--- src/rtl/pkt_sim_pkg.sv ---
// Shared types and constants for the pkt-sim edge port sink.
//   parser_state_t   : packet parser states (header, size, payload)
//   COUNTER_WIDTH    : width of every statistics counter
//   addr_field_width : width of the destination address field in a header flit
package pkt_sim_pkg;

    localparam int COUNTER_WIDTH = 32;

    typedef enum logic [1:0] {
        ST_HEADER  = 2'd0,
        ST_SIZE    = 2'd1,
        ST_PAYLOAD = 2'd2
    } parser_state_t;

    // The destination address lives in the lower half of the header flit.
    function automatic int addr_field_width(input int flit_width);
        return flit_width / 2;
    endfunction

endpackage

--- src/rtl/edge_port_sink_fifo.sv ---
// flit_fifo: small synchronous FIFO buffering flits between the port
// handshake and the packet parser.
//   clock, reset   : clock, synchronous active-high reset (empties the FIFO)
//   push_i, data_i : write request and flit
//   pop_i, data_o  : read request and head flit (combinational read)
//   full_o, empty_o: occupancy flags for the current cycle
//   count_o        : current occupancy
//   count_next_o   : occupancy after this cycle's push/pop
module flit_fifo
    import pkt_sim_pkg::*;
#(
    parameter int FLIT_WIDTH   = 16,
    parameter int BUFFER_DEPTH = 4,
    localparam int PTR_W       = $clog2(BUFFER_DEPTH),
    localparam int CNT_W       = PTR_W + 1
) (
    input  logic                  clock,
    input  logic                  reset,
    input  logic                  push_i,
    input  logic [FLIT_WIDTH-1:0] data_i,
    input  logic                  pop_i,
    output logic [FLIT_WIDTH-1:0] data_o,
    output logic                  full_o,
    output logic                  empty_o,
    output logic [CNT_W-1:0]      count_o,
    output logic [CNT_W-1:0]      count_next_o
);

    logic [FLIT_WIDTH-1:0] mem_q [BUFFER_DEPTH];
    logic [PTR_W-1:0]      wr_ptr_q, rd_ptr_q;
    logic [CNT_W-1:0]      count_q;
    logic                  do_push, do_pop;

    assign full_o  = (count_q == CNT_W'(BUFFER_DEPTH));
    assign empty_o = (count_q == '0);
    assign count_o = count_q;
    assign data_o  = mem_q[rd_ptr_q];

    // A push into a full FIFO is allowed only when the head leaves the
    // same cycle, so occupancy stays at depth.
    assign do_pop  = pop_i && !empty_o;
    assign do_push = push_i && (!full_o || do_pop);

    always_comb begin
        count_next_o = count_q;
        case ({do_push, do_pop})
            2'b10:   count_next_o = count_q + CNT_W'(1);
            2'b01:   count_next_o = count_q - CNT_W'(1);
            default: count_next_o = count_q;
        endcase
    end

    // Pointers wrap naturally because the depth is a power of two.
    always_ff @(posedge clock) begin
        if (reset) begin
            wr_ptr_q <= '0;
            rd_ptr_q <= '0;
            count_q  <= '0;
        end else begin
            if (do_push) wr_ptr_q <= wr_ptr_q + PTR_W'(1);
            if (do_pop)  rd_ptr_q <= rd_ptr_q + PTR_W'(1);
            count_q <= count_next_o;
        end
    end

    always_ff @(posedge clock) begin
        if (do_push) mem_q[wr_ptr_q] <= data_i;
    end

endmodule

--- src/rtl/edge_port_sink.sv ---
// edge_port_sink: receive-side endpoint terminating an open mesh port.
// Accepts flits under credit flow control, buffers them in flit_fifo,
// parses packets (header, size, payload) and keeps statistics.
//   clock, reset      : single clock, synchronous active-high reset
//   clock_rx          : forwarded port clock, unused (single-clock design)
//   rx, data_i        : flit valid and flit from the router
//   credit_o          : registered space-available to the router
//   stall_i           : holds the FIFO head, no flit drained while high
//   pkt_done_o        : one-cycle pulse after a packet's last flit is consumed
//   last_header_o/last_size_o : header and size of the latest completed packet
//   pkt_count_o, flit_count_o, misroute_count_o, overrun_count_o : counters
module edge_port_sink
    import pkt_sim_pkg::*;
#(
    parameter int                    FLIT_WIDTH   = 16,
    parameter logic [FLIT_WIDTH-1:0] ADDRESS      = '0,
    parameter int                    BUFFER_DEPTH = 4
) (
    input  logic                     clock,
    input  logic                     reset,
    input  logic                     clock_rx,
    input  logic                     rx,
    input  logic [FLIT_WIDTH-1:0]    data_i,
    output logic                     credit_o,
    input  logic                     stall_i,
    output logic                     pkt_done_o,
    output logic [FLIT_WIDTH-1:0]    last_header_o,
    output logic [FLIT_WIDTH-1:0]    last_size_o,
    output logic [COUNTER_WIDTH-1:0] pkt_count_o,
    output logic [COUNTER_WIDTH-1:0] flit_count_o,
    output logic [COUNTER_WIDTH-1:0] misroute_count_o,
    output logic [COUNTER_WIDTH-1:0] overrun_count_o
);

    localparam int                AW         = addr_field_width(FLIT_WIDTH);
    localparam int                CNT_W      = $clog2(BUFFER_DEPTH) + 1;
    localparam logic [AW-1:0]     ADDR_FIELD = ADDRESS[AW-1:0];

    logic unused_clock_rx;
    assign unused_clock_rx = clock_rx;

    // ---------------- handshake and buffering ----------------
    logic                  credit_q;
    logic                  accept, pop;
    logic [FLIT_WIDTH-1:0] flit;
    logic                  fifo_full, fifo_empty;
    logic [CNT_W-1:0]      fifo_count, fifo_count_next;

    assign accept = rx && credit_q;
    assign pop    = !stall_i && !fifo_empty;

    flit_fifo #(
        .FLIT_WIDTH  (FLIT_WIDTH),
        .BUFFER_DEPTH(BUFFER_DEPTH)
    ) u_fifo (
        .clock       (clock),
        .reset       (reset),
        .push_i      (accept),
        .data_i      (data_i),
        .pop_i       (pop),
        .data_o      (flit),
        .full_o      (fifo_full),
        .empty_o     (fifo_empty),
        .count_o     (fifo_count),
        .count_next_o(fifo_count_next)
    );

    logic unused_fifo;
    assign unused_fifo = fifo_full ^ (^fifo_count);

    // ---------------- parser ----------------
    parser_state_t         state_q, state_d;
    logic [FLIT_WIDTH-1:0] header_q, header_d;
    logic [FLIT_WIDTH-1:0] size_q, size_d;
    logic [FLIT_WIDTH-1:0] remaining_q, remaining_d;
    logic                  done_d;

    always_comb begin
        state_d     = state_q;
        header_d    = header_q;
        size_d      = size_q;
        remaining_d = remaining_q;
        done_d      = 1'b0;
        if (pop) begin
            case (state_q)
                ST_HEADER: begin
                    header_d = flit;
                    state_d  = ST_SIZE;
                end
                ST_SIZE: begin
                    size_d      = flit;
                    remaining_d = flit;
                    if (flit == '0) begin
                        done_d  = 1'b1;
                        state_d = ST_HEADER;
                    end else begin
                        state_d = ST_PAYLOAD;
                    end
                end
                ST_PAYLOAD: begin
                    remaining_d = remaining_q - FLIT_WIDTH'(1);
                    if (remaining_q == FLIT_WIDTH'(1)) begin
                        done_d  = 1'b1;
                        state_d = ST_HEADER;
                    end
                end
                default: state_d = ST_HEADER;
            endcase
        end
    end

    always_ff @(posedge clock) begin
        if (reset) begin
            state_q     <= ST_HEADER;
            header_q    <= '0;
            size_q      <= '0;
            remaining_q <= '0;
        end else begin
            state_q     <= state_d;
            header_q    <= header_d;
            size_q      <= size_d;
            remaining_q <= remaining_d;
        end
    end

    // ---------------- outputs and statistics ----------------
    logic                     pkt_done_q;
    logic [FLIT_WIDTH-1:0]    last_header_q, last_size_q;
    logic [COUNTER_WIDTH-1:0] pkt_count_q, flit_count_q, misroute_count_q, overrun_count_q;

    always_ff @(posedge clock) begin
        if (reset) begin
            credit_q         <= 1'b0;
            pkt_done_q       <= 1'b0;
            last_header_q    <= '0;
            last_size_q      <= '0;
            pkt_count_q      <= '0;
            flit_count_q     <= '0;
            misroute_count_q <= '0;
            overrun_count_q  <= '0;
        end else begin
            // Credit reflects occupancy after this cycle, so a sender that
            // honours it never finds the FIFO full.
            credit_q   <= (fifo_count_next != CNT_W'(BUFFER_DEPTH));
            pkt_done_q <= done_d;
            if (accept)
                flit_count_q <= flit_count_q + COUNTER_WIDTH'(1);
            if (rx && !credit_q)
                overrun_count_q <= overrun_count_q + COUNTER_WIDTH'(1);
            if (done_d) begin
                // header_d/size_d already hold this packet's fields, including
                // the zero-size case where the size flit is popped this cycle.
                last_header_q <= header_d;
                last_size_q   <= size_d;
                pkt_count_q   <= pkt_count_q + COUNTER_WIDTH'(1);
                if (header_d[AW-1:0] != ADDR_FIELD)
                    misroute_count_q <= misroute_count_q + COUNTER_WIDTH'(1);
            end
        end
    end

    assign credit_o         = credit_q;
    assign pkt_done_o       = pkt_done_q;
    assign last_header_o    = last_header_q;
    assign last_size_o      = last_size_q;
    assign pkt_count_o      = pkt_count_q;
    assign flit_count_o     = flit_count_q;
    assign misroute_count_o = misroute_count_q;
    assign overrun_count_o  = overrun_count_q;

endmodule

--- config.mk ---
export PLATFORM = asap7
export DESIGN_NAME = edge_port_sink
export DESIGN_NICKNAME = d
export VERILOG_FILES = /design/src/rtl/pkt_sim_pkg.sv /design/src/rtl/edge_port_sink_fifo.sv /design/src/rtl/edge_port_sink.sv
export SDC_FILE = /design/constraint.sdc
export NUM_CORES = 1
export LEC_CHECK = 0
export BUFFER_PORTS_ARGS = -buffer_cell BUFx2_ASAP7_75t_R
export CORE_MARGIN = 1
export CORE_UTILIZATION = 29
export CORNER = BC
export CTS_CLUSTER_DIAMETER = 50
export CTS_CLUSTER_SIZE = 28
export DETAILED_ROUTE_END_ITERATION = 8
export GPL_ROUTABILITY_DRIVEN = 0
export GPL_TIMING_DRIVEN = 0
export PLACE_DENSITY = 0.48
export SYNTH_ARGS = -nofsm -noshare
export SYNTH_HDL_FRONTEND = slang
export SYNTH_SLANG_ARGS = --single-unit
--- constraint.sdc ---
# times in ps, capacitances in fF
create_clock -name clock -period 474 [get_ports clock]
set_clock_uncertainty 15 [all_clocks]
set_input_delay 0 -clock clock [delete_from_list [all_inputs] [get_ports clock]]
set_output_delay 0 -clock clock [all_outputs]
set_load 2 [all_outputs]
==> results.cfg, run 1 <==
[power]
power_mw = 2.08
p_leak_nw = 158
power_density_mw_per_mm2 = 8330
ir_worst_vdd_uv = 3840

[synth]
synthArstFlopShare = 0
yosysTopAreaCellShare = 0.388
synth_area_um2 = 214
ys_ff_latch = 285
yosysSeqAreaShare = 0.388
synthFlopType = DFFHQNx1
synth_area_leaders = DFFHQNx1 (39%), NAND2x1 (6.2%), NOR2x1 (4.8%), OA21x2 (4.7%), AND2x2 (3.9%)
synthDistinctLibCells = 35
ys_warn_count = 1
yosys.area.top_type = DFFHQNx1
synth_area_per_cell_um2 = 0.127
synthCells = 1682
mappedNetlistNets = 1703

[hold_path]
hold_class = primary input to flop

[clock_tree]
cts_buffer_depth = 3
postCtsSetupRepairBufs = 0
numCtsBuffers = 14
clkTransAtPathRegs_ps = 21
cts_tree = built
insertion_delay_ps = 68
cts_resized = 0
cts_hold_buf = 134
htree_num_levels = 1
cts_root_buf = BUFx8
clock-sinks = 285

[finish]
area_growth_pct = 16.4
layout_commonest_cell = BUFx2
fillers = 3636
nets = 2033
diodes = 0
most-common-layout-cells = BUFx2 (406), DFFHQNx1 (285), INVx1 (190)
drive_gt1_frac = 0.392

[placed_design]
hpwlAfterDp_mm = 4.18
port_buffers = 180

[global_route]
overflow = 0
grt_pass1_vias = 14686
track_usage = 0.0772
grt_max_degree = 29
grt_first_pass_wirelength_mm = 8.41

[floorplan]
core_area_um2 = 733
io_pins = 183
initial_core_util = 0.292
fp.dieH_um = 29.2
die_area_um2 = 852
die_w_um = 29.2
row_count = 100

[timing]
fmax_ghz = 2.75
worst_slew_pin_slew_ps = 58.8
maxSlewViolCount = 0
rsz0062_at_grt = false
setup_tns_ps = 0
hold_viol_final = 0
setup_viol = 0
min_period_over_period = 0.766
slew_headroom = 0.816
fin_crit_ps = 363

[detailed_routing]
vias = 16078
wl_m3_mm = 2.76
vias_per_cell = 7.10
antenna_left = 0
drt_iter0_drc = 292
drtPass1Iterations = 4
drt-m2-wl_mm = 2.37
route.m4.wl_um = 390
routed_wl_mm = 5.65
wl_per_cell_um = 2.49
drcViolationCount = 0

[run]
max-cap-violations = 0

[worst_setup_path]
crit_type = flop to flop
cp-start-kind = flop
critPathArrivalTime_ps = 400
end_kind = flop
critPathRequiredTime_ps = 510
crit_path_max_fanout = 10

[status]
status = finished, final reports clean
[cell usage after synthesis (2+ instances only)]
cell,n
DFFHQNx1,285
INVx1,190
NAND2x1,152
NOR2x1,118
OA21x2,99
AND2x2,96
BUFx2,92
OR3x1,84
OR2x2,73
OAI21x1,71
AND3x1,58
AO21x1,57
OR4x1,56
OR5x1,52
XNOR2x2,30
AO211x2,24
NOR3x1,24
AOI211x1,21
AOI21x1,19
OA211x2,17
AND4x1,15
AND5x1,13
BUFx3,8
OA31x2,6
AO221x1,3
AO32x1,3
AOI22x1,3
AO31x2,2
AO33x2,2
OA22x2,2
OR4x2,2
XOR2x2,2
[routing by layer]
| metal | vias to the layer above | GRT usage | share of wire |
|---|---|---|---|
| M1 | 6340 | - | - |
| M4 | 135 | 0.0163 | 0.069 |
| M6 | 0 | 0 | 0 |
| M7 | - | 0 | 0 |
| M5 | 2 | 0.0111 | 0.022 |
| M2 | 8869 | 0.186 | 0.42 |
| M3 | 732 | 0.160 | 0.49 |
[worst max-delay path, stage by stage (launching register included)]
cell and delay [ps]:
DFFHQNx1 50, INVx1 23, BUFx2 35, AO211x2 23, NAND2x1 22, OR5x1 29, OA31x2 38, BUFx3 26
BUFx2 36, NOR3x1 24, OAI21x1 12
[worst paths after layout]
path	from	to	slack (ps)	depth (start not counted)
worst min-delay path	data_i[5]	u_fifo.mem_q[0][5]	2	8
worst max register to register	flop	misroute_count_o[7]	111	10
worst max-delay path	flop	misroute_count_o[7]	111	10
worst min register to register	u_fifo.mem_q[1][14]	u_fifo.mem_q[1][14]	30	2
[stage by stage]
stage	worst slack, ps	cell area [um^2]	std cells	hold slack [ps]	utilization
final	111	250	2263	1.79	0.340
after global routing	97.8	250	2263	0.953	0.340
after CTS	114	250	2263	0.0521	0.340
after floorplan	160	214	1682	-9.43	-
after global placement	117	235	2113	6.11	0.320
after detailed placement	116	235	2113	6.21	0.320
[registers in the layout (all words and copies together), names as in the netlist, 32 cells and up, named ones only]
register,cells
misroute_count_o,32
pkt_count_o,32
u_fifo.mem_q,64
overrun_count_o,32
flit_count_o,32
[power breakdown]
part / leakage (nW) / switching [mW] / internal, mW
Clock: 4.71 / 0.325 / 0.267
Sequential: 45.2 / 0.0439 / 0.994
Combinational: 108 / 0.239 / 0.208
[final cells by class]
class / instances / area [um^2] / share of cell area
clock inverters: 1 / 0.554 / 0.00222
repair buffers: 314 / 22.9 / 0.0917
plain buffers: 102 / 7.67 / 0.0307
flip-flops and latches: 285 / 83.1 / 0.333
multi-input cells: 1104 / 115 / 0.462
inverters: 191 / 8.37 / 0.0335
clock buffers: 15 / 4.37 / 0.0175
well taps: 251 / 7.32 / 0.0293
[kinds of logic after synthesis]
family,after synthesis,synth area share
xor+xnor,32,0.0239
flops,285,0.388
compound gates,329,0.189
buf+inv,293,0.0748
simple gates,743,0.325
Power figures use the tool's default switching activity.
==> run 2: changes to the inputs <==
==> constraint.sdc (replaced) <==
# times in ps, capacitances in fF
create_clock -name clock -period 343 [get_ports clock]
set_clock_uncertainty 15 [all_clocks]
set_input_delay 0 -clock clock [delete_from_list [all_inputs] [get_ports clock]]
set_output_delay 0 -clock clock [all_outputs]
set_load 2 [all_outputs]
==> run 2 against run 1 <==
Effect of this change:
- die area is the same
- largest power group unchanged
- global-route usage barely moved
- critical path type unchanged
- via count barely moved
- first-iteration DRC count decreased by 11%
- sequential power up 38%
- worst setup slack lost 100 ps
- wire length up 0.19%
- clock-buffer cell count stayed put
- critical path depth stayed put
==> results.cfg, run 2 (synthesis results as in run 1) <==
[timing]
min_period_over_period = 0.981
slew_headroom = 0.814
rsz0062_at_grt = true
maxSlewViolCount = 0
fin_crit_ps = 337
worst_slew_pin_slew_ps = 59.6
hold_viol_final = 0
setup_viol = 0
fmax_ghz = 2.97

[worst_setup_path]
critPathRequiredTime_ps = 381
crit_type = flop to flop
r2r_slack_ps = 6
cp.depth = 10
critPathArrivalTime_ps = 375
crit_buf_inv = 3
critical-path-slowest-cell = DFFHQNx2
cp_cell_sequence = BUFx4f, NAND2x1, OA211x2, OR4x1, OR5x1, OA31x2, BUFx2, OR4x1, BUFx2, AOI21x1
worstReg2RegEnd = misroute_count_o[11]
cp-start-kind = flop
crit_family = simple AND/OR/NAND/NOR gates
slowest_delay_ps = 52
crit_path_max_fanout = 10
worst-r2r-cell-count = 10
end_kind = flop

[floorplan]
io_pins = 183
die_w_um = 29.2
initial_core_util = 0.292
row_count = 100
fp.dieH_um = 29.2
core_area_um2 = 733
die_area_um2 = 852

[clock_tree]
cts_root_buf = BUFx8
numCtsBuffers = 14
htree_num_levels = 1
clock-sinks = 285
insertion_delay_ps = 68
clkTransAtPathRegs_ps = 21
cts_tree = built
cts_buffer_depth = 3

[finish]
fillers = 3643
drive_gt1_frac = 0.395
seq_area_um2 = 83.1
layout_commonest_cell = BUFx2
nets = 2035
area_growth_pct = 16.7
multi_input_area_um2 = 115
diodes = 0
final_cells = 2265
design_area_um2 = 250
most-common-layout-cells = BUFx2 (397), DFFHQNx1 (284), INVx1 (189)
regMostFlops = u_fifo.mem_q
largest_register_ffs = 64

[hold_path]
hp-start = data_i[5]
worstHoldEndpoint = u_fifo.mem_q[0][5]
hold_class = primary input to flop
hold_depth = 8

[placed_design]
port_buffers = 180
place_area_um2 = 235
hpwlAfterDp_mm = 4.18
dp.cells = 2113

[detailed_routing]
drcViolationCount = 0
wl_per_cell_um = 2.50
vias = 16062
routed_wl_mm = 5.66
vias_per_cell = 7.09
drtPass1Iterations = 4
wl_m3_mm = 2.77
route.m4.wl_um = 363
antenna_left = 0
drt-m2-wl_mm = 2.40
drt_iter0_drc = 261

[global_route]
overflow = 0
grt_first_pass_wirelength_mm = 8.41
grt_max_degree = 29
grt_pass1_vias = 14695
track_usage = 0.0772

[power]
power_density_mw_per_mm2 = 11500
p_leak_nw = 159
ir_worst_vdd_uv = 5300
power_mw = 2.88

[run]
max-cap-violations = 0

[status]
status = finished, final reports clean
-- run 2: how the worst max path moves through the flow --
stage | from | to | slack [ps]
finish | flop | misroute_count_o[11] | 6
detailed placement | flop | pkt_count_o[14] | -15
floorplan | misroute_count_o[1] | misroute_count_o[31] | 29
CTS | flop | pkt_count_o[14] | 6
global placement | flop | pkt_count_o[31] | -14
global route | flop | pkt_count_o[14] | -0.4
-- run 2: report_power, final --
group / leakage (nW) / switching [mW] / total [mW] / internal (mW)
clock: 4.71 / 0.451 / 0.820 / 0.370
sequential: 45.2 / 0.0609 / 1.44 / 1.37
combinational: 110 / 0.333 / 0.622 / 0.289
-- run 2: area by class of cell --
class                   instances  share of cell area
clock buffers                  15              0.0175
clock inverters                 1             0.00221
multi-input cells            1104               0.461
flip-flops and latches        285               0.332
well taps                     251              0.0292
plain buffers                 102              0.0322
repair buffers                316              0.0921
inverters                     191              0.0335
-- run 2: timing repair --
item	CTS	global route
setup buffers	1	1
endpoints found under the hold margin	167	0
endpoints found under the setup margin	64	60
gates cloned	0	0
pin swaps	0	5
resized for setup	8	15
hold buffers	134	0
-- run 2: metrics by stage --
step | setup TNS (ps) | utilization | hold WS (ps) | setup slack [ps]
floorplan | 0 | - | -9.43 | 29.4
global placement | -543 | 0.320 | 6.11 | -14.3
detailed placement | -515 | 0.320 | 6.21 | -14.5
CTS | 0 | 0.341 | 0.0521 | 5.62
global route | -0.720 | 0.341 | 0.953 | -0.422
finish | 0 | 0.341 | 3.42 | 6.36
-- run 2: metal layers --
metal | GRT usage | part of all wire
M2 | 0.186 | 0.42
M3 | 0.160 | 0.49
M4 | 0.0163 | 0.064
M5 | 0.0111 | 0.022
M6 | 0 | 0
M7 | 0 | 0
-- run 2: worst min-delay path, cell delays in order --
cell    delay (ps)
BUFx2           10
BUFx2           12
BUFx2           12
BUFx2           12
BUFx2           12
BUFx2           13
OA21x2          16
BUFx2           12
==> run 3: changes to the inputs <==
--- a/config.mk
+++ b/config.mk
@@ -7,14 +7,14 @@
 export LEC_CHECK = 0
 export BUFFER_PORTS_ARGS = -buffer_cell BUFx2_ASAP7_75t_R
 export CORE_MARGIN = 1
-export CORE_UTILIZATION = 29
+export CORE_UTILIZATION = 60
 export CORNER = BC
 export CTS_CLUSTER_DIAMETER = 50
 export CTS_CLUSTER_SIZE = 28
 export DETAILED_ROUTE_END_ITERATION = 8
 export GPL_ROUTABILITY_DRIVEN = 0
 export GPL_TIMING_DRIVEN = 0
-export PLACE_DENSITY = 0.48
+export PLACE_DENSITY = 0.84
 export SYNTH_ARGS = -nofsm -noshare
 export SYNTH_HDL_FRONTEND = slang
 export SYNTH_SLANG_ARGS = --single-unit
==> run 3 against run 2 <==
Effect of this change:
- worst setup slack worse by 0.26 ps
- largest cell class unchanged
- first-iteration DRC count up 16%
- flip-flop and latch count unchanged
- critical path depth down 3
- critical endpoint is now misroute_count_o[31]
- sequential power about the same
- worst hold slack better by 1.1 ps
- core utilization up 36 points
==> results.cfg, run 3 (synthesis results as in run 1) <==
[clock_tree]
clkTransAtPathRegs_ps = 25
htree_num_levels = 1
cts_root_buf = BUFx4
cts_buffer_depth = 3
numCtsBuffers = 14
insertion_delay_ps = 74
clock-sinks = 285
cts_tree = built

[timing]
setup_ws_ps = 6.10
maxSlewViolCount = 0
worst_slew_pin_slew_ps = 55.1
holdWs_ps = 4.51
rsz0062_at_grt = false
fmax_ghz = 2.97
slew_headroom = 0.828
setup_viol = 0
fin_crit_ps = 337
min_period_over_period = 0.982
hold_viol_final = 0
setup_tns_ps = 0

[worst_setup_path]
cp-start-kind = flop
critPathArrivalTime_ps = 385
worst-r2r-cell-count = 7
critPathRequiredTime_ps = 391
crit_type = flop to flop
end_kind = flop
crit_path_max_fanout = 8

[placed_design]
pre_cts_slack_ps = -5.00
hpwlAfterDp_mm = 3.46
place_area_um2 = 232
port_buffers = 180
dp.cells = 2000

[finish]
design_area_um2 = 246
layout_commonest_cell = BUFx2
final_cells = 2170
most-common-layout-cells = BUFx2 (418), DFFHQNx1 (284), INVx1 (189)
fillers = 1760
diodes = 0
largest_register_ffs = 64
nets = 2053
area_growth_pct = 14.8
drive_gt1_frac = 0.399
regMostFlops = u_fifo.mem_q

[power]
ir_worst_vdd_uv = 5080
power_density_mw_per_mm2 = 10800
p_leak_nw = 157

[global_route]
overflow = 0
grt_max_degree = 29
grt_first_pass_wirelength_mm = 7.53
track_usage = 0.131
grt_pass1_vias = 15278

[floorplan]
fp.dieH_um = 20.9
die_w_um = 20.9
io_pins = 183
row_count = 69
initial_core_util = 0.611
die_area_um2 = 437
core_area_um2 = 351

[detailed_routing]
routed_wl_mm = 4.86
vias = 16544
route.m4.wl_um = 549
vias_per_cell = 7.62
wl_per_cell_um = 2.24
drt_iter0_drc = 302
wl_m3_mm = 2.49
antenna_left = 0
drcViolationCount = 0
drtPass1Iterations = 4
drt-m2-wl_mm = 1.65

[run]
max-cap-violations = 0

[status]
status = finished, final reports clean

[hold_path]
hold_class = primary input to flop
hold_depth = 9
## run 3: critical path: stages, from the launching register on
cell and delay, ps:
DFFHQNx1 51, OR5x1 47, OR4x1 45, OR4x1 38, OR4x2 43, OR5x1 41
OR5x1 37, OAI21x1 7
## run 3: layout make-up
class,instances,area [um^2],area share
multi-input cells,1104,115,0.469
well taps,138,4.02,0.0164
flip-flops and latches,285,83.1,0.338
repair buffers,334,24.4,0.0991
clock inverters,1,0.554,0.00225
clock buffers,15,2.41,0.00978
plain buffers,102,7.87,0.0320
inverters,191,8.38,0.0341
## run 3: stage by stage
step	util	total power, mW
2_1_floorplan	-	1.96
3_3_place_gp	0.660	2.03
3_5_place_dp	0.660	2.04
4_1_cts	0.700	2.63
5_1_grt	0.701	2.70
6_report	0.701	2.65
## run 3: final timing paths
path                                        endpoint  slack (ps)                 from
worst min-delay path              overrun_count_o[0]           5                   rx
worst max-delay path            misroute_count_o[31]           6  misroute_count_o[1]
worst min register to register                  flop          30   u_fifo.rd_ptr_q[1]
worst max register to register  misroute_count_o[31]           6  misroute_count_o[1]
## run 3: layer usage
metal | global-route usage | up-vias | share of wire
M7 | 0 | - | 0
M6 | 0 | 0 | 0
M5 | 0.0295 | 0 | 0.036
M4 | 0.0234 | 202 | 0.11
M3 | 0.285 | 1140 | 0.51
M2 | 0.293 | 8822 | 0.34
M1 | - | 6380 | -
## run 3: where the power goes
group / leakage (nW) / switching (mW) / internal [mW]
registers: 45.2 / 0.0615 / 1.37
logic: 110 / 0.332 / 0.296
clock network: 2.39 / 0.399 / 0.192
## run 3: timing repair
action,4_1_cts,5_1_grt
pin swaps,0,1
hold endpoints to repair,190,1
endpoints found under the setup margin,30,59
hold buffers,151,1
gates cloned,0,0
resized for setup,4,9
setup buffers,0,2
